$ cat src/rtl/vram_data_port.sv
// Byte-addressed Wishbone window onto a 32-bit VRAM: auto-advancing pointer,
// byte write-through and a one-byte prefetch latch refilled after every move.
module vram_data_port #(
  parameter logic [3:0] RESET_INCR = 4'h1
) (
  input  logic        wb_clk_i,
  input  logic        wb_reset_i,
  input  logic        wb_strobe_i,
  input  logic        wb_write_i,
  input  logic [2:0]  wb_addr_i,
  input  logic [7:0]  wb_data_i,
  output logic [7:0]  wb_data_o,
  output logic        wb_ack_o,
  output logic        wb_stall_o,
  output logic [14:0] vram_addr_o,
  output logic [31:0] vram_data_o,
  output logic [3:0]  vram_be_o,
  output logic        vram_we_o,
  output logic        vram_strobe_o,
  input  logic        vram_ack_i,
  input  logic [31:0] vram_data_i
);

  typedef enum logic [1:0] {IDLE, WRITE, FETCH} state_t;

  state_t      state_q;
  logic [16:0] ptr_q;
  logic [3:0]  inc_q;
  logic        dec_q;
  logic [7:0]  pf_q;
  logic        ack_q;
  logic [7:0]  rdata_q;
  logic [14:0] vaddr_q;
  logic [31:0] vdata_q;
  logic [3:0]  vbe_q;
  logic        vwe_q;
  logic        vstb_q;

  logic        accept;
  logic [16:0] step;
  logic [16:0] ptr_adv;
  logic [16:0] ptr_wr_d;
  logic [7:0]  rd_mux;
  logic [7:0]  lane_byte;
  logic [3:0]  lane_onehot;

  assign accept = wb_strobe_i && (state_q == IDLE);

  always_comb begin
    step = '0;
    if (inc_q != 4'd0) step = 17'(1) << (inc_q - 4'd1);
    ptr_adv = dec_q ? (ptr_q - step) : (ptr_q + step);
  end

  always_comb begin
    ptr_wr_d = ptr_q;
    case (wb_addr_i)
      3'd0:    ptr_wr_d[7:0]  = wb_data_i;
      3'd1:    ptr_wr_d[15:8] = wb_data_i;
      3'd2:    ptr_wr_d[16]   = wb_data_i[0];
      default: ;
    endcase
  end

  always_comb begin
    rd_mux = '0;
    case (wb_addr_i)
      3'd0:    rd_mux = ptr_q[7:0];
      3'd1:    rd_mux = ptr_q[15:8];
      3'd2:    rd_mux = {inc_q, dec_q, 2'b00, ptr_q[16]};
      3'd3:    rd_mux = pf_q;
      default: rd_mux = '0;
    endcase
  end

  always_comb begin
    lane_byte   = vram_data_i[7:0];
    lane_onehot = 4'b0001;
    case (ptr_q[1:0])
      2'd0: begin lane_byte = vram_data_i[7:0];   lane_onehot = 4'b0001; end
      2'd1: begin lane_byte = vram_data_i[15:8];  lane_onehot = 4'b0010; end
      2'd2: begin lane_byte = vram_data_i[23:16]; lane_onehot = 4'b0100; end
      2'd3: begin lane_byte = vram_data_i[31:24]; lane_onehot = 4'b1000; end
      default: ;
    endcase
  end

  always_ff @(posedge wb_clk_i or posedge wb_reset_i) begin
    if (wb_reset_i) begin
      state_q <= IDLE;
      ptr_q   <= '0;
      inc_q   <= RESET_INCR;
      dec_q   <= 1'b0;
      pf_q    <= '0;
      ack_q   <= 1'b0;
      rdata_q <= '0;
      vaddr_q <= '0;
      vdata_q <= '0;
      vbe_q   <= '0;
      vwe_q   <= 1'b0;
      vstb_q  <= 1'b0;
    end else begin
      ack_q <= 1'b0;
      case (state_q)
        IDLE: begin
          if (accept) begin
            ack_q   <= 1'b1;
            rdata_q <= rd_mux;
            if (wb_write_i && (wb_addr_i <= 3'd2)) begin
              ptr_q <= ptr_wr_d;
              if (wb_addr_i == 3'd2) begin
                inc_q <= wb_data_i[7:4];
                dec_q <= wb_data_i[3];
              end
              state_q <= FETCH;
              vstb_q  <= 1'b1;
              vwe_q   <= 1'b0;
              vbe_q   <= 4'hF;
              vaddr_q <= ptr_wr_d[16:2];
            end else if (wb_write_i && (wb_addr_i == 3'd3)) begin
              // The write target lives in the VRAM output registers, so ptr_q can advance now.
              ptr_q   <= ptr_adv;
              state_q <= WRITE;
              vstb_q  <= 1'b1;
              vwe_q   <= 1'b1;
              vbe_q   <= lane_onehot;
              vaddr_q <= ptr_q[16:2];
              vdata_q <= {4{wb_data_i}};
            end else if (!wb_write_i && (wb_addr_i == 3'd3)) begin
              ptr_q   <= ptr_adv;
              state_q <= FETCH;
              vstb_q  <= 1'b1;
              vwe_q   <= 1'b0;
              vbe_q   <= 4'hF;
              vaddr_q <= ptr_adv[16:2];
            end
          end
        end
        WRITE: begin
          if (vram_ack_i) begin
            state_q <= FETCH;
            vwe_q   <= 1'b0;
            vbe_q   <= 4'hF;
            vaddr_q <= ptr_q[16:2];
            vdata_q <= '0;
          end
        end
        FETCH: begin
          if (vram_ack_i) begin
            pf_q    <= lane_byte;
            state_q <= IDLE;
            vstb_q  <= 1'b0;
            vwe_q   <= 1'b0;
            vbe_q   <= '0;
            vaddr_q <= '0;
            vdata_q <= '0;
          end
        end
        default: state_q <= IDLE;
      endcase
    end
  end

  assign wb_stall_o    = (state_q != IDLE);
  assign wb_ack_o      = ack_q;
  assign wb_data_o     = rdata_q;
  assign vram_addr_o   = vaddr_q;
  assign vram_data_o   = vdata_q;
  assign vram_be_o     = vbe_q;
  assign vram_we_o     = vwe_q;
  assign vram_strobe_o = vstb_q;

endmodule

$ cat config.mk
export PLATFORM = asap7
export DESIGN_NAME = vram_data_port
export DESIGN_NICKNAME = d
export VERILOG_FILES = /design/src/rtl/vram_data_port.sv
export SDC_FILE = /design/constraint.sdc
export NUM_CORES = 1
export LEC_CHECK = 0
export BUFFER_PORTS_ARGS = -buffer_cell BUFx2_ASAP7_75t_R
export CAP_MARGIN = 40
export CORE_UTILIZATION = 55
export CORNER = WC
export DETAILED_ROUTE_END_ITERATION = 8
export PLACE_DENSITY = 0.8
export SETUP_SLACK_MARGIN = 40.0
export SLEW_MARGIN = 10
export SYNTH_ARGS = -nofsm -noshare
export SYNTH_HDL_FRONTEND = slang
export SYNTH_SLANG_ARGS = --single-unit
$ cat constraint.sdc
# times in ps, capacitances in fF
create_clock -name wb_clk_i -period 970 [get_ports wb_clk_i]
set_input_delay 97 -clock wb_clk_i [delete_from_list [all_inputs] [get_ports wb_clk_i]]
set_output_delay 97 -clock wb_clk_i [all_outputs]
set_load 1 [all_outputs]
$ cat asap7_excerpts/config.mk
# Some lines of asap7/config.mk
# A value set with ?= is a default, which the design's own settings replace.
export DONT_USE_CELLS          = *x1p*_ASAP7* *xp*_ASAP7*
export DONT_USE_CELLS          += SDF* ICG*
export PLACE_DENSITY ?= 0.60
export MIN_ROUTING_LAYER       ?= M2
export MIN_CLK_ROUTING_LAYER   ?= M4
export MAX_ROUTING_LAYER       ?= M7
$ cat asap7_excerpts/tech.lef
# Some lines of asap7/lef/asap7_tech_1x_201209.lef
LAYER M1
  TYPE ROUTING ;
  DIRECTION VERTICAL ;
  PITCH 0.036 ;
  WIDTH 0.018 ;
END M1
LAYER M2
  TYPE ROUTING ;
  DIRECTION HORIZONTAL ;
  WIDTH 0.018 ;
  PITCH 0.045 0.036 ;
END M2
LAYER M3
  TYPE ROUTING ;
  DIRECTION VERTICAL ;
  PITCH 0.036 ;
  WIDTH 0.018 ;
END M3
LAYER M4
  TYPE ROUTING ;
  DIRECTION HORIZONTAL ;
  PITCH 0.048 ;
  WIDTH 0.024 ;
END M4
LAYER M5
  TYPE ROUTING ;
  DIRECTION VERTICAL ;
  PITCH 0.048 ;
  WIDTH 0.024 ;
END M5
LAYER M6
  TYPE ROUTING ;
  DIRECTION HORIZONTAL ;
  PITCH 0.064 ;
  WIDTH 0.032 ;
END M6
LAYER M7
  TYPE ROUTING ;
  DIRECTION VERTICAL ;
  PITCH 0.064 ;
  WIDTH 0.032 ;
  TYPE ROUTING ;
  DIRECTION VERTICAL ;
END M7
# Some lines of asap7/lef/asap7sc7p5t_28_R_1x_220121a.lef
SITE asap7sc7p5t
  CLASS CORE ;
  SIZE 0.054 BY 0.270 ;
END asap7sc7p5t
$ cat asap7_excerpts/setRC.tcl
# Some lines of asap7/setRC.tcl
# kohm/um and fF/um, for estimates until the routed wires are extracted.
set_layer_rc -layer M2 -resistance 4.62311E-02 -capacitance 1.84542E-01
set_layer_rc -layer M3 -resistance 3.63251E-02 -capacitance 1.53955E-01
set_layer_rc -layer M4 -resistance 2.03083E-02 -capacitance 1.89434E-01
set_layer_rc -layer M5 -resistance 1.93005E-02 -capacitance 1.71593E-01
set_layer_rc -layer M6 -resistance 1.18619E-02 -capacitance 1.76146E-01
set_layer_rc -layer M7 -resistance 1.25311E-02 -capacitance 1.47030E-01
set_wire_rc -signal -resistance 3.23151E-02 -capacitance 1.73323E-01
set_wire_rc -clock -resistance 5.13971E-02 -capacitance 1.44549E-01
$ cat asap7_excerpts/cells.lib
/* Parts of the Liberty data used for synthesis and timing (excerpt, values as in the source).
   Cells: for some kinds of gate, the type with the most total area after synthesis of run 1. It
   also covers part of the worst setup path after synthesis of run 1. Some of that path's arcs have
   their delay table, in full. Of an arc's conditions, only those that set its delay on the path are
   kept. Units and nominal conditions, the same in each file, are given once. Other cells,
   attributes and tables are omitted. */
/* asap7/lib/NLDM/asap7sc7p5t_AO_RVT_SS_nldm_211120.lib.gz */
library (asap7sc7p5t_AO_RVT_SS_nldm_211120) {
  delay_model : table_lookup;
  capacitive_load_unit (1,ff);
  leakage_power_unit : "1pW";
  time_unit : "1ps";
  voltage_unit : "1V";
  nom_temperature : 100;
  nom_voltage : 0.63;
  operating_conditions (PVT_0P63V_100C) {
    process : 1;
    temperature : 100;
    voltage : 0.63;
  }
  cell (AO21x1_ASAP7_75t_R) {
    area : 0.08748;
    leakage_power () {
      value : 1595.57;
    }
    pin (Y) {
      direction : output;
      function : "(A1 * A2) + (B)";
    }
    pin (A1) {
      direction : input;
      capacitance : 0.514506;
      rise_capacitance : 0.514506;
      fall_capacitance : 0.50706;
    }
    pin (A2) {
      direction : input;
      capacitance : 0.528252;
      rise_capacitance : 0.528014;
      fall_capacitance : 0.528252;
    }
    pin (B) {
      direction : input;
      capacitance : 0.529141;
      rise_capacitance : 0.525341;
      fall_capacitance : 0.529141;
    }
  }
}
/* asap7/lib/NLDM/asap7sc7p5t_INVBUF_RVT_SS_nldm_220122.lib.gz */
library (asap7sc7p5t_INVBUF_RVT_SS_nldm_211120) {
  cell (BUFx2_ASAP7_75t_R) {
    area : 0.0729;
    leakage_power () {
      value : 1885.9;
    }
    pin (Y) {
      direction : output;
      function : "A";
    }
    pin (A) {
      direction : input;
      capacitance : 0.5065;
      rise_capacitance : 0.5065;
      fall_capacitance : 0.506375;
    }
  }
  cell (INVx1_ASAP7_75t_R) {
    area : 0.04374;
    leakage_power () {
      value : 707.158;
    }
    pin (Y) {
      direction : output;
      function : "!A";
    }
    pin (A) {
      direction : input;
      capacitance : 0.578766;
      rise_capacitance : 0.578766;
      fall_capacitance : 0.578112;
    }
  }
}
/* asap7/lib/NLDM/asap7sc7p5t_OA_RVT_SS_nldm_211120.lib.gz */
library (asap7sc7p5t_OA_RVT_SS_nldm_211120) {
  cell (OA21x2_ASAP7_75t_R) {
    area : 0.10206;
    leakage_power () {
      value : 2495.68;
    }
    pin (Y) {
      direction : output;
      function : "(A1 * B) + (A2 * B)";
    }
    pin (A1) {
      direction : input;
      capacitance : 0.513005;
      rise_capacitance : 0.508331;
      fall_capacitance : 0.513005;
    }
    pin (A2) {
      direction : input;
      capacitance : 0.542924;
      rise_capacitance : 0.542924;
      fall_capacitance : 0.542145;
    }
    pin (B) {
      direction : input;
      capacitance : 0.531608;
      rise_capacitance : 0.531608;
      fall_capacitance : 0.525547;
    }
  }
}
/* asap7/lib/NLDM/asap7sc7p5t_SEQ_RVT_SS_nldm_220123.lib */
library (asap7sc7p5t_SEQ_RVT_SS_nldm_220123) {
  lu_table_template (delay_template_7x7) {
    variable_1 : input_net_transition;
    variable_2 : total_output_net_capacitance;
  }
  cell (DFFASRHQNx1_ASAP7_75t_R) {
    area : 0.37908;
    leakage_power () {
      value : 4004.39;
    }
    pin (QN) {
      direction : output;
      function : "IQN";
      timing () {
        related_pin : "CLK";
        timing_sense : non_unate;
        timing_type : rising_edge;
        cell_rise (delay_template_7x7) {
          index_1 ("5, 10, 20, 40, 80, 160, 320");
          index_2 ("0.72, 1.44, 2.88, 5.76, 11.52, 23.04, 46.08");
          values ( \
            "75.4111, 83.5419, 97.0244, 119.339, 158.132, 232.379, 380.235", \
            "77.2531, 85.3986, 98.8772, 121.191, 159.987, 234.236, 382.081", \
            "80.9714, 89.1247, 102.605, 124.919, 163.711, 237.961, 385.814", \
            "87.9139, 96.0466, 109.524, 131.846, 170.7, 245.036, 392.446", \
            "98.813, 106.946, 120.426, 142.748, 181.592, 255.913, 403.476", \
            "114.235, 122.371, 135.837, 158.144, 196.988, 271.286, 418.959", \
            "135.732, 143.872, 157.338, 179.663, 218.5, 292.651, 440.443" \
          );
        }
      }
    }
    pin (CLK) {
      direction : input;
      capacitance : 0.433982;
      rise_capacitance : 0.433982;
      fall_capacitance : 0.433396;
    }
    pin (D) {
      direction : input;
      capacitance : 0.527811;
      rise_capacitance : 0.527811;
      fall_capacitance : 0.521693;
    }
    pin (RESETN) {
      direction : input;
      capacitance : 0.704025;
      rise_capacitance : 0.704025;
      fall_capacitance : 0.701066;
    }
    pin (SETN) {
      direction : input;
      capacitance : 1.02641;
      rise_capacitance : 1.02641;
      fall_capacitance : 1.0259;
    }
    ff (IQN,IQNN) {
      clear : "!SETN";
      clocked_on : "CLK";
      next_state : "!D";
      preset : "!RESETN";
    }
  }
}
/* asap7/lib/NLDM/asap7sc7p5t_SIMPLE_RVT_SS_nldm_211120.lib.gz */
library (asap7sc7p5t_SIMPLE_RVT_SS_nldm_211120) {
  lu_table_template (delay_template_7x7_x1) {
    variable_1 : input_net_transition;
    variable_2 : total_output_net_capacitance;
  }
  cell (FAx1_ASAP7_75t_R) {
    area : 0.20412;
    pin (CON) {
      direction : output;
      function : "(!A * !B) + (!A * !CI) + (!B * !CI)";
      timing () {
        related_pin : "B";
        timing_sense : negative_unate;
        timing_type : combinational;
        when : "(A * !CI)";
        cell_fall (delay_template_7x7_x1) {
          index_1 ("5, 10, 20, 40, 80, 160, 320");
          index_2 ("0.72, 1.44, 2.88, 5.76, 11.52, 23.04, 46.08");
          values ( \
            "22.4588, 28.977, 41.7953, 67.0222, 117.273, 217.673, 418.166", \
            "23.9344, 30.4979, 43.3284, 68.6762, 118.922, 219.25, 419.822", \
            "27.1778, 33.797, 46.5615, 71.9122, 122.16, 222.552, 423.086", \
            "33.8558, 40.5601, 53.4669, 78.4952, 128.978, 229.143, 429.598", \
            "44.6751, 53.2477, 67.4254, 92.7212, 143.199, 243.476, 443.28", \
            "59.0728, 70.7241, 89.9489, 120.46, 170.88, 270.943, 471.08", \
            "78.7214, 94.3985, 120.007, 161.553, 225.56, 325.76, 524.964" \
          );
        }
      }
    }
    pin (SN) {
      direction : output;
      function : "(A * B * !CI) + (A * !B * CI) + (!A * B * CI) + (!A * !B * !CI)";
    }
    pin (A) {
      direction : input;
      capacitance : 1.68142;
      rise_capacitance : 1.68142;
      fall_capacitance : 1.67812;
    }
    pin (B) {
      direction : input;
      capacitance : 1.83977;
      rise_capacitance : 1.83875;
      fall_capacitance : 1.83977;
    }
    pin (CI) {
      direction : input;
      capacitance : 1.3961;
      rise_capacitance : 1.3915;
      fall_capacitance : 1.3961;
    }
  }
  cell (XOR2x2_ASAP7_75t_R) {
    area : 0.16038;
    pin (Y) {
      direction : output;
      function : "(A * !B) + (!A * B)";
      timing () {
        related_pin : "A";
        timing_sense : negative_unate;
        timing_type : combinational;
        when : "B";
        cell_rise (delay_template_7x7_x1) {
          index_1 ("5, 10, 20, 40, 80, 160, 320");
          index_2 ("1.44, 2.88, 5.76, 11.52, 23.04, 46.08, 92.16");
          values ( \
            "47.5605, 53.5612, 63.8942, 82.9844, 120.149, 194.052, 341.592", \
            "49.1874, 55.1275, 65.463, 84.6079, 121.832, 195.676, 343.227", \
            "52.5122, 58.5064, 68.843, 87.9281, 125.101, 199.002, 346.553", \
            "58.6494, 64.6361, 74.9699, 94.0631, 131.24, 205.132, 352.692", \
            "67.591, 73.5733, 83.9488, 103.033, 140.192, 214.093, 361.64", \
            "80.065, 86.0556, 96.3892, 115.474, 152.555, 226.491, 374.028", \
            "97.1441, 103.199, 113.57, 132.699, 169.881, 243.663, 391.264" \
          );
        }
      }
    }
    pin (A) {
      direction : input;
      capacitance : 0.847255;
      rise_capacitance : 0.783507;
      fall_capacitance : 0.847255;
    }
    pin (B) {
      direction : input;
      capacitance : 0.901156;
      rise_capacitance : 0.901156;
      fall_capacitance : 0.893152;
    }
  }
}
* After elaboration in Yosys (flattened, before gate mapping)
Cells that the tools add are included.
Widths: inputs -> output; s select.
** Cells by class
- Add/sub/neg operators :: 3
- Muxes and demuxes :: 50
- Reduce and logical (&&, ||, !) cells :: 25
- Equal/unequal tests :: 16
- Magnitude comparators :: 1
- Shift operators :: 1
** Operators with widths (count)
- $mux 32 :: 4
- $mux 15 :: 6
- $mux 17 :: 5
- $pmux 32 s2 :: 1
- $pmux 8 s4 :: 2
- $pmux 15 s3 :: 1
- $mux 4 :: 6
- $reduce_and 4->1 :: 5
- $add 17x17->17 :: 1
- $shl 1x4->17 const A :: 1
- $sub 17x17->17 :: 1
- $mux 8 :: 2
- $pmux 4 s4 :: 1
- $mux 1 :: 12
- $mux 2 :: 6
- $pmux 4 s3 :: 1
- $reduce_and 5->1 :: 2
- $ne 2x2->1 const B :: 4
- $eq 2x2->1 const B :: 3
- $eq 3x2->1 const B :: 2
- $ne 2x1->1 const B :: 3
- $pmux 2 s3 :: 1
- $reduce_bool 2->1 :: 3
- $reduce_bool 3->1 :: 2
- other kinds (14) :: 21
** Storage, ports and cells
- Register bits :: 94
- Bits of input ports :: 48

* Logic depth before layout (Yosys ltp)
Gate-level depths: netlist of run 1.
- Depth in word-level cells :: 10
- Gate-level depth with buffers :: 15
- Mapped depth without buffers :: 13

* Least setup slack after synthesis of run 1
OpenSTA, ideal clock, no wires.
- Path kind :: register -> register
- Start :: register inc_q[0]
- End :: register ptr_q[14]
- Slack :: 214.1 ps
- Data arrival time :: 721.3 ps
- Buffers on the path :: 1
- Stages on the path, launching flop included :: 15
- Cell sequence :: DFFASRHQNx1 BUFx6f INVx1 AND3x1 OA211x2 OA222x2 NOR2x1 FAx1 AO32x1 AO221x1 AO221x1 OR4x1 OA21x2 XOR2x2 AO21x1
** On the way
- Cells in the longest elaborated chain, start to end :: 8
- Elaborated cells on any way between the ends :: 10
- Classes of those cells :: add/sub: 3; shift: 1; mux: 5; reduce/logical: 1
** RTL lines
- from (decl) :: line 28 : logic [3:0] inc_q;
- from (signal assigned) :: line 112 : inc_q <= wb_data_i[7:4];
- $sub 4x1->4 :: line 51 : if (inc_q != 4'd0) step = 17'(1) << (inc_q - 4'd1);
- $shl 1x4->17 :: line 51
- $mux 17 * :: line 51
- $add 17x17->17 / $sub 17x17->17 (equally long branches) :: line 52 : ptr_adv = dec_q ? (ptr_q - step) : (ptr_q + step);
- $mux 17 * :: line 52
- $mux 17 :: line 129 : end else if (!wb_write_i && (wb_addr_i == 3'd3)) begin
- $mux 17 * :: line 120 : end else if (wb_write_i && (wb_addr_i == 3'd3)) begin
- $mux 17 * :: line 109 : if (wb_write_i && (wb_addr_i <= 3'd2)) begin
- to (signal assigned) :: line 110 : ptr_q <= ptr_wr_d;
- to (signal assigned) :: line 122 : ptr_q <= ptr_adv;
- to (signal assigned) :: line 130 : ptr_q <= ptr_adv;
- to (decl) :: line 27 : logic [16:0] ptr_q;
Mark *: on every way between the ends. The rest lies on a longest branch, timed or not. The select of a mux whose other input is x is not followed.
A chain may end at the register's enable or synchronous reset.

* Worst setup path after layout of run 1
Ends and elaborated chain as after synthesis.

* Cells and area after synthesis of run 1, for the excerpt's cell types
** Cells by type
- DFFASRHQNx1 :: count 70, area of all instances 26.536 um2
- AO21x1 :: count 62, area of all instances 5.424 um2
- OA21x2 :: count 46, area of all instances 4.695 um2
- BUFx2 :: count 54, area of all instances 3.937 um2
- INVx1 :: count 88, area of all instances 3.849 um2
- XOR2x2 :: count 6, area of all instances 0.962 um2
- FAx1 :: count 2, area of all instances 0.408 um2
- other types (38) :: count 366, area of all instances 41.713 um2
- all cells :: count 694, area of all instances 87.524 um2

* Worst setup path after synthesis of run 1, arc by arc
OpenSTA, ideal clock, no wires.
** Launch
- Path kind :: register -> register
- Clock arrival at the launching flip-flop :: 0.0 ps
** Arc by arc
- DFFASRHQNx1 :: arc CLK to QN, transitions rise to rise, input transition 0.0 ps, fanout 4, output load 4.58 fF, arc delay 108.3 ps, arrival at the output 108.3 ps
- BUFx6f :: arc A to Y, transitions rise to rise, input transition 85.0 ps, fanout 10, output load 8.39 fF, arc delay 49.9 ps, arrival at the output 158.2 ps
- INVx1 :: arc A to Y, transitions rise to fall, input transition 28.2 ps, fanout 4, output load 2.05 fF, arc delay 23.1 ps, arrival at the output 181.3 ps
- AND3x1 :: arc B to Y, transitions fall to fall, input transition 26.6 ps, fanout 1, output load 0.45 fF, arc delay 27.2 ps, arrival at the output 208.5 ps
- OA211x2 :: arc A1 to Y, transitions fall to fall, input transition 12.1 ps, fanout 2, output load 1.08 fF, arc delay 48.9 ps, arrival at the output 257.4 ps
- OA222x2 :: arc B1 to Y, transitions fall to fall, input transition 22.6 ps, fanout 3, output load 1.90 fF, arc delay 52.8 ps, arrival at the output 310.2 ps
- NOR2x1 :: arc B to Y, transitions fall to rise, input transition 24.0 ps, fanout 1, output load 1.84 fF, arc delay 25.0 ps, arrival at the output 335.2 ps
- FAx1 :: arc B to CON, transitions rise to fall, input transition 35.1 ps, fanout 3, output load 1.65 fF, arc delay 40.8 ps, arrival at the output 376.0 ps
- AO32x1 :: arc B2 to Y, transitions fall to fall, input transition 53.9 ps, fanout 1, output load 0.45 fF, arc delay 55.6 ps, arrival at the output 431.6 ps
- AO221x1 :: arc C to Y, transitions fall to fall, input transition 17.0 ps, fanout 3, output load 1.87 fF, arc delay 55.5 ps, arrival at the output 487.1 ps
- AO221x1 :: arc B2 to Y, transitions fall to fall, input transition 31.0 ps, fanout 3, output load 1.85 fF, arc delay 56.7 ps, arrival at the output 543.8 ps
- OR4x1 :: arc A to Y, transitions fall to fall, input transition 30.4 ps, fanout 2, output load 1.06 fF, arc delay 57.8 ps, arrival at the output 601.7 ps
- OA21x2 :: arc A1 to Y, transitions fall to fall, input transition 26.0 ps, fanout 3, output load 2.29 fF, arc delay 44.4 ps, arrival at the output 646.1 ps
- XOR2x2 :: arc A to Y, transitions fall to rise, input transition 22.1 ps, fanout 1, output load 0.53 fF, arc delay 49.4 ps, arrival at the output 695.5 ps
- AO21x1 :: arc A2 to Y, transitions rise to rise, input transition 13.9 ps, fanout 1, output load 0.53 fF, arc delay 25.8 ps, arrival at the output 721.3 ps
** At the end point
- Data arrival time :: 721.3 ps
- Data required time :: 935.4 ps
- Slack :: 214.1 ps

==> out/results.txt, run 1 <==
The startpoint identified for the worst register-to-register timing path is inc_q[0]$_DFFE_PP1P_. The synthesized design contains 70 register bits. Count of boundary I/O pins: 111. The logs give 70 for the clock sink count and 0 for the post-detailed-route DRC marker count. In the detailed route, the total length drawn on M3 is 1.04 mm.

Data on the critical path arrives at its endpoint at 925 ps. Summed over all nets, the half-perimeter wirelength after detailed placement is 1.67 mm. The destination of the worst register-to-register timing path is ptr_q[14]$_DFFE_PP0P_. Required arrival time at the worst endpoint: 1037 ps. The first global-routing pass estimated 3.26 mm of wire. Detailed routing placed a total of 336 µm of wire on M4.

Once placement completed, the tool counted placed cells totaling 910. The number of different library cells in the post-synthesis netlist was 45; the average cell area after synthesis was 0.126 µm². The global-route congestion overflow total came out at 0.

STA classifies the critical path endpoint as a flop. The flow ran to the end, and the final reports show no timing, DRC or antenna violations. The logs give 0.121 for the overall track demand over capacity in global routing and 4 for the number of detailed-routing iterations run before antenna repair. The end point of the worst hold path was state_q[1]$_DFFE_PP0P_.

The clock buffer count from CTS was 9; the detailed router's first-iteration violation count was 204. The clock slew seen by the registers of the worst setup and hold paths is 38 ps, and the number of failing setup endpoints in the final timing report is 0. For the final database, setup skew stands at 7.88 ps.

The max-slew headroom at the worst pin came out at 0.181. TritonCTS built the clock tree. After detailed routing, the average wire length per cell comes to 2.28 µm.

The worst register-to-register path has a depth of 13. The congestion estimate from routability-driven global placement came to 0.602. The via density per instance was 7.66; the share of the clock period used by the worst path after layout was 0.885.

The floorplan step defined a die boundary enclosing 214 µm². The initial core utilization was 0.560; the final wirelength was 2.11 mm. The count of nets left with antenna violations once routing finished came out at 0.

Synthesis-to-layout area growth: 12.7%. The flip-flop cell with the highest count after synthesis was DFFASRHQNx1_ASAP7_75t_R. The via count of the first global-routing pass was 6,510; the peak supply drop was 1.50 mV.

The run gives 41 as the pin count of the biggest net entering global routing. The number of antenna diodes in the final layout is 0. The synthesized netlist occupies a cell area of 87.5 µm².

The startpoint of the worst hold path was vram_ack_i. The final period demand of the worst path works out to 859 ps. The post-synthesis async set-or-reset flop share was 1.00.

The root buffer cell chosen for the clock tree is BUFx4_ASAP7_75t_R. The run gives 0 as the max-cap check violation count. Post-synthesis cell count: 694. The analysis attributes to cell leakage a power of 943 nW. Of all nets on the critical path, the largest fanout is 13. Leaving out fill and tap cells, the most frequent cell in the layout is BUFx2_ASAP7_75t_R. In the final timing run, aggregate negative setup slack is 0 ps. The share of the yosys chip area belonging to registers is 0.303, and the H-tree depth reported by CTS is 3. The upper clock frequency limit came out at 1160 MHz.

The via total after detailed routing is 7,091, and the number of port buffers is 110. The die is 14.6 µm wide. The filler cell count was 824; the vertical die dimension was 14.6 µm.

The run gives 2 as the clock tree buffer depth. STA classifies the critical path startpoint as a flop. The detailed router put a total of 659 µm of wire on M2. After clock tree synthesis, the flow added hold-fix buffers numbering 0.

Setup repair after global routing left no endpoint under its margin. The region available for standard cell placement spans 156 µm². The fraction of layout cells with a size suffix above 1 was 0.378; the power density normalized to cell area was 6010 nW/µm². The category of the most critical setup path was reg -> reg. The floorplan has 46 rows. The tools report the first element of the critical path as inc_q[0]$_DFFE_PP1P_. The count of synthesis-stage warnings from yosys came out at 1. The run gives 111 ps as the setup slack of the most critical reg-to-reg path.

After the last flow step, the layout net total stands at 879. The final number of max-transition violations was 0. For the pin with the worst max-slew slack, the measured transition is 262 ps. The tools report the count of endpoints failing hold in the final timing report as 0. The count of cells along the worst hold path was 2. The library cells used most frequently in the layout, excluding fill and tap cells, are 118 x BUFx2_ASAP7_75t_R, 87 x INVx1_ASAP7_75t_R, 70 x DFFASRHQNx1_ASAP7_75t_R, 70 x TIEHIx1_ASAP7_75t_R, 62 x AO21x1_ASAP7_75t_R. The count of cells in the finished layout, fillers not included, comes to 926. The min-delay analysis places its worst path in the category in -> reg. The number of setup buffers added after CTS is 0.

The worst-skew pair later-pin latency is 96 ps, and the number of gates resized after cts is 0.
## cell usage after synthesis, drive strengths merged, types with 2 or more instances
cell type / count / area share
OR2: 22 / 0.022
MAJ: 5 / 0.0075
DFFASRHQN: 70 / 0.30
AND2: 36 / 0.037
OA31: 8 / 0.020
AO32: 9 / 0.012
XOR2: 6 / 0.011
OR3: 20 / 0.020
OR4: 4 / 0.0047
NAND3: 5 / 0.011
OA211: 30 / 0.040
FA: 2 / 0.0047
OA222: 5 / 0.010
XNOR2: 17 / 0.032
AND3: 34 / 0.034
AOI21: 16 / 0.021
NAND2: 38 / 0.038
AOI211: 5 / 0.010
BUF: 62 / 0.056
AND4: 6 / 0.0072
INV: 88 / 0.044
NOR2: 24 / 0.025
OA21: 46 / 0.054
AO21: 62 / 0.062
AOI221: 5 / 0.012
OAI21: 19 / 0.025
AOI22: 2 / 0.0033
OA22: 2 / 0.0033
AO221: 11 / 0.018
OR5: 4 / 0.0053
AO22: 26 / 0.039
## kinds of logic (layout without fill, tap and decap cells)
kind of cell | Yosys count | in the layout | share of synthesized area
compound gates | 249 | 249 | 0.337
xor+xnor | 23 | 23 | 0.0428
fa+ha+maj | 7 | 7 | 0.0122
buf+inv | 150 | 221 | 0.100
flops | 70 | 70 | 0.303
other cells | 1 | 70 | 0.000500
simple gates | 194 | 194 | 0.204
## critical path, cell delays in order, from the launching register on
cell,delay (ps)
DFFASRHQNx1_ASAP7_75t_R,179
INVx1_ASAP7_75t_R,62
AND3x1_ASAP7_75t_R,40
OA211x2_ASAP7_75t_R,51
OA222x2_ASAP7_75t_R,54
NOR2x1_ASAP7_75t_R,27
FAx1_ASAP7_75t_R,46
AO32x1_ASAP7_75t_R,60
AO221x1_ASAP7_75t_R,59
AO221x1_ASAP7_75t_R,60
OR4x1_ASAP7_75t_R,64
OA21x2_ASAP7_75t_R,46
XOR2x2_ASAP7_75t_R,50
AO21x1_ASAP7_75t_R,27
## registers in the layout (all words and copies together) (netlist names)
| signal | cells |
|---|---|
| state_q | 2 |
| dec_q | 1 |
| vram_data_o | 8 |
| vram_strobe_o | 1 |
| ptr_q | 17 |
| vram_be_o | 4 |
| wb_ack_o | 1 |
| inc_q | 4 |
| wb_data_o | 8 |
| vram_we_o | 1 |
| pf_q | 8 |
| vram_addr_o | 15 |
## metal layers
metal  vias up  share of wire  global-route usage
M7           -              0                   0
M1        2616              -                   -
M4          85           0.16              0.0441
M6           0              0                   0
M2        3786           0.31               0.263
M5           0          0.034              0.0362
M3         604           0.49               0.244
## worst max path at each step
| stage | end | slack [ps] | cells after the start |
|---|---|---|---|
| detailed placement | ptr_q[14]$_DFFE_PP0P_ | 128 | 13 |
| floorplan | ptr_q[14]$_DFFE_PP0P_ | 214 | 14 |
| finish | ptr_q[14]$_DFFE_PP0P_ | 111 | 13 |
| global route | ptr_q[14]$_DFFE_PP0P_ | 97 | 13 |
| CTS | ptr_q[14]$_DFFE_PP0P_ | 120 | 13 |
| global placement | ptr_q[14]$_DFFE_PP0P_ | 144 | 13 |
## where the power goes
group / internal [mW] / leakage [nW] / switching [mW]
clock: 0.0216 / 29.0 / 0.0257
combinational: 0.213 / 753 / 0.189
sequential: 0.106 / 161 / 0.0360
total: 0.341 / 943 / 0.251
## per-stage QoR
stage	hold WS [ps]	power (mW)	area [µm²]	setup slack (ps)	utilization
floorplan	80.2	0.486	90.5	214	-
global placement	83.8	0.535	96.9	144	0.620
detailed placement	85.4	0.542	96.9	128	0.620
CTS	29.7	0.589	98.6	120	0.631
global route	26.6	0.613	98.6	97.0	0.631
finish	32.4	0.593	98.6	111	0.631
## layout make-up
class                      instances  area (µm²)  area share
multi-input combinational        473        52.2       0.529
tap                               92        2.68      0.0272
clock buffer                      12        1.37      0.0139
timing repair buffer             117        8.53      0.0865
inverter                          88        3.88      0.0393
sequential                        70        26.5       0.269
clock inverter                     4       0.350     0.00355
tie                               70        3.06      0.0310
(Power assumes the default switching activity.)
==> run 2: changes to the inputs <==
--- a/config.mk
+++ b/config.mk
@@ -7,6 +7,7 @@
 export LEC_CHECK = 0
 export BUFFER_PORTS_ARGS = -buffer_cell BUFx2_ASAP7_75t_R
 export CAP_MARGIN = 40
+export CORE_MARGIN = 2.5
 export CORE_UTILIZATION = 55
 export CORNER = WC
 export DETAILED_ROUTE_END_ITERATION = 8
==> out/results.txt, run 2 (same netlist as run 1, synthesis figures left out) <==
Upper clock frequency limit: 1170 MHz (+0.29%). The clock sink count was 70 (unchanged); the data arrival time at the worst-slack endpoint was 922 ps (-3 ps). The startpoint of the worst hold path was vram_ack_i. The flip-flop count of the largest register, all copies and words added was 17 (unchanged); the pin count of the biggest net entering global routing was 41 (unchanged). The routability-driven placement congestion ratio came out at 0.595 (-1.3%). The clock buffer count from CTS was 9 (unchanged); the share of the clock period used by the worst path after layout was 0.883 (-0.00260). The switching share of total power is 0.430 (+0.00628), and the synthesis-to-layout area growth is 12.6% (about the same). The final number of max-transition violations was 0 (unchanged); the H-tree depth reported by CTS was 3 (unchanged).

The run gives 879 (unchanged) as the number of nets at the end of the flow. The tools report the initial core utilization as 0.575 (+0.0149). The run gives 0 (unchanged) as the count of nets left with antenna violations after detail routing.

The tools report the die area as 310 µm² (+45%). The tools report the global-route congestion overflow total as 0 (unchanged). The run gives 152 µm² (-2.6%) as the area of the core. The fraction of layout cells with a size suffix above 1 is 0.378 (unchanged). The min-delay analysis places its worst path in the category in -> reg. The number of gates resized after cts is 0 (unchanged). The run gives 0.686 (+0.005) as the part of the total power dissipated in combinational logic. The worst-skew pair later-pin latency was 95 ps (about the same); the power density normalized to cell area was 5990 nW/µm² (-0.32%). Detail-routed net length per standard cell: 2.47 µm (+8.4%). The nature of the critical path endpoint was a flop.

The chip width was 17.6 µm (+21%). The tools report the hold buffer count at cts as 0 (unchanged). The clock slew seen by the registers of the worst setup and hold paths is 37 ps (about the same), and the count of cells along the worst hold path is 2 (unchanged). The run finished with clean final reports. The count of boundary I/O pins was 111 (unchanged); the post-layout worst setup margin was 114 ps (+2.52 ps).

The biggest fanout along the worst timing path came out at 13 (unchanged). For hold timing, the worst endpoint is state_q[1]$_DFFE_PP0P_. The run gives 0.073 (-0.007) as the clock network fraction of design power. The register name with the most flops was ptr_q.

The peak supply drop is 1.63 mV (+8.4%), and the setup slack of the most critical reg-to-reg path is 114 ps (+3 ps). The number of buffers added for setup after CTS came out at 0 (unchanged). Clock tree buffer depth: 2 (unchanged). The via total after detailed routing is 7,120 (+0.41%). The logs give 0.188 (-0.0749) for the global-route M2 utilization and 3.39 mm (+4.1%) for the wire length of the first global-routing pass. STA classifies the critical path startpoint as a flop. For the post-detailed-route DRC marker count, the log shows 0 (unchanged). The number of detailed-routing iterations run before antenna repair came out at 4 (unchanged).

The worst register-to-register path begins at inc_q[0]$_DFFE_PP1P_. The required arrival time at the worst endpoint was 1036 ps (about the same); the end-of-flow core utilization was 0.648 (+0.0166). Leaving out fill and tap cells, the most frequent cells in the layout are 118 x BUFx2_ASAP7_75t_R, 87 x INVx1_ASAP7_75t_R, 70 x DFFASRHQNx1_ASAP7_75t_R, 70 x TIEHIx1_ASAP7_75t_R, 62 x AO21x1_ASAP7_75t_R. The slew of the pin with the lowest slew margin came out at 260 ps (-2.68 ps). The post-placement cell area came out at 96.8 µm² (about the same).

The tools report the global-route track usage on M4 as 0.0338 (-0.0103). Cell internal power dissipation: 0.336 mW (-1.4%). The logs give 45 (-2.2%) for the number of rows in the core area and 6,321 (-2.9%) for the via count of the first global-routing pass. Final standard cell area without fillers: 98.6 µm² (about the same).

The worst register-to-register path ends at ptr_q[14]$_DFFE_PP0P_. The tools report the share of power burned in registers as 0.241 (+0.002). TritonCTS built the clock tree. After global routing, the most crowded layer is M2. For the overall track demand over capacity in global routing, the log shows 0.0867 (-0.0339).

The setup TNS is 0 ps (unchanged), and the vertical die dimension is 17.6 µm (+21%). The via density per instance came out at 7.71 (+0.63%). The placed wire-length estimate after detailed placement was 1.83 mm (+9.7%); the number of diodes added for antenna fixing was 0 (unchanged). The run gives 0 (unchanged) as the count of endpoints failing hold in the final timing report. The library cell used most frequently in the layout, excluding fill and tap cells, is BUFx2_ASAP7_75t_R.

The number of port buffers was 110 (unchanged); the leakage power total was 939 nW (-0.45%). The final period demand of the worst path was 856 ps (-2.52 ps). The tools report the clock root buffer master as BUFx4_ASAP7_75t_R. The pre-CTS setup slack was 127 ps (-1.17 ps).

The final clock skew came out at 6.67 ps (-1.21 ps). Setup repair after global routing left no endpoint under its margin. The cell count of the worst reg-to-reg path is 13 (unchanged).

Max-slew headroom at the worst pin: 0.189 (+0.00838). The detailed router's first-iteration violation count was 327 (+60%). The net load switching power came out at 0.254 mW (+1.1%). The run gives 2.28 mm (+8.2%) as the final wirelength.

The M3 track demand over resource is 0.170 (-0.0744). The category of the most critical setup path was reg -> reg. For the max-cap check violation count, the log shows 0 (unchanged). The run gives 0 (unchanged) as the number of failing setup endpoints in the final timing report.
[run 2: changes by cell type in the layout (fill, tap and decap cells not counted), sizes merged]
cell     change
BUF          -2
CKINVDC      +1
INV          +1
[run 2: worst max path at each step]
stage | startpoint | end | slack (ps) | cells after the start
floorplan | inc_q[0]$_DFFE_PP1P_ | ptr_q[14]$_DFFE_PP0P_ | 214 | 14
global placement | inc_q[0]$_DFFE_PP1P_ | ptr_q[14]$_DFFE_PP0P_ | 146 | 13
detailed placement | inc_q[0]$_DFFE_PP1P_ | ptr_q[14]$_DFFE_PP0P_ | 127 | 13
CTS | inc_q[0]$_DFFE_PP1P_ | ptr_q[14]$_DFFE_PP0P_ | 118 | 13
global route | inc_q[0]$_DFFE_PP1P_ | ptr_q[14]$_DFFE_PP0P_ | 88 | 13
finish | inc_q[0]$_DFFE_PP1P_ | ptr_q[14]$_DFFE_PP0P_ | 114 | 13
[run 2: layout make-up]
class	count	area, µm²
Inverter	88	3.88
Fill cell	825	53.6
Tie cell	70	3.06
Timing Repair Buffer	117	8.53
Sequential cell	70	26.5
Tap cell	90	2.62
Clock buffer	10	0.991
Clock inverter	6	0.758
Multi-Input combinational cell	473	52.2
[run 2: power groups by stage]
stage                     Clock (mW)  Combinational [mW]  Sequential (mW)
after floorplan                    0               0.356            0.130
final                         0.0432               0.405            0.142
after global routing          0.0460               0.421            0.144
after CTS                     0.0437               0.402            0.141
after global placement             0               0.395            0.142
after detailed placement           0               0.402            0.143
[run 2: layer usage]
| metal | wire (µm) | part of all wire | up-vias |
|---|---|---|---|
| M7 | 0 | 0 | - |
| M6 | 0 | 0 | 2 |
| M5 | 103 | 0.045 | 4 |
| M4 | 368 | 0.16 | 99 |
| M3 | 1070 | 0.47 | 597 |
| M2 | 737 | 0.32 | 3801 |
| M1 | - | - | 2617 |
[run 2: metrics by stage]
| stage | power [mW] | hold WS, ps | std cells |
|---|---|---|---|
| CTS | 0.587 | 28.9 | 924 |
| global placement | 0.538 | 84.0 | 908 |
| finish | 0.591 | 32.0 | 924 |
| detailed placement | 0.545 | 84.5 | 908 |
| floorplan | 0.486 | 80.2 | 763 |
| global route | 0.611 | 26.5 | 924 |
[run 2: critical path, cell delays in order, from the launching register on]
cell	delay, ps
DFFASRHQNx1_ASAP7_75t_R	179
INVx1_ASAP7_75t_R	63
AND3x1_ASAP7_75t_R	38
OA211x2_ASAP7_75t_R	50
OA222x2_ASAP7_75t_R	55
NOR2x1_ASAP7_75t_R	27
FAx1_ASAP7_75t_R	46
AO32x1_ASAP7_75t_R	60
AO221x1_ASAP7_75t_R	60
AO221x1_ASAP7_75t_R	60
OR4x1_ASAP7_75t_R	65
OA21x2_ASAP7_75t_R	47
XOR2x2_ASAP7_75t_R	50
AO21x1_ASAP7_75t_R	26
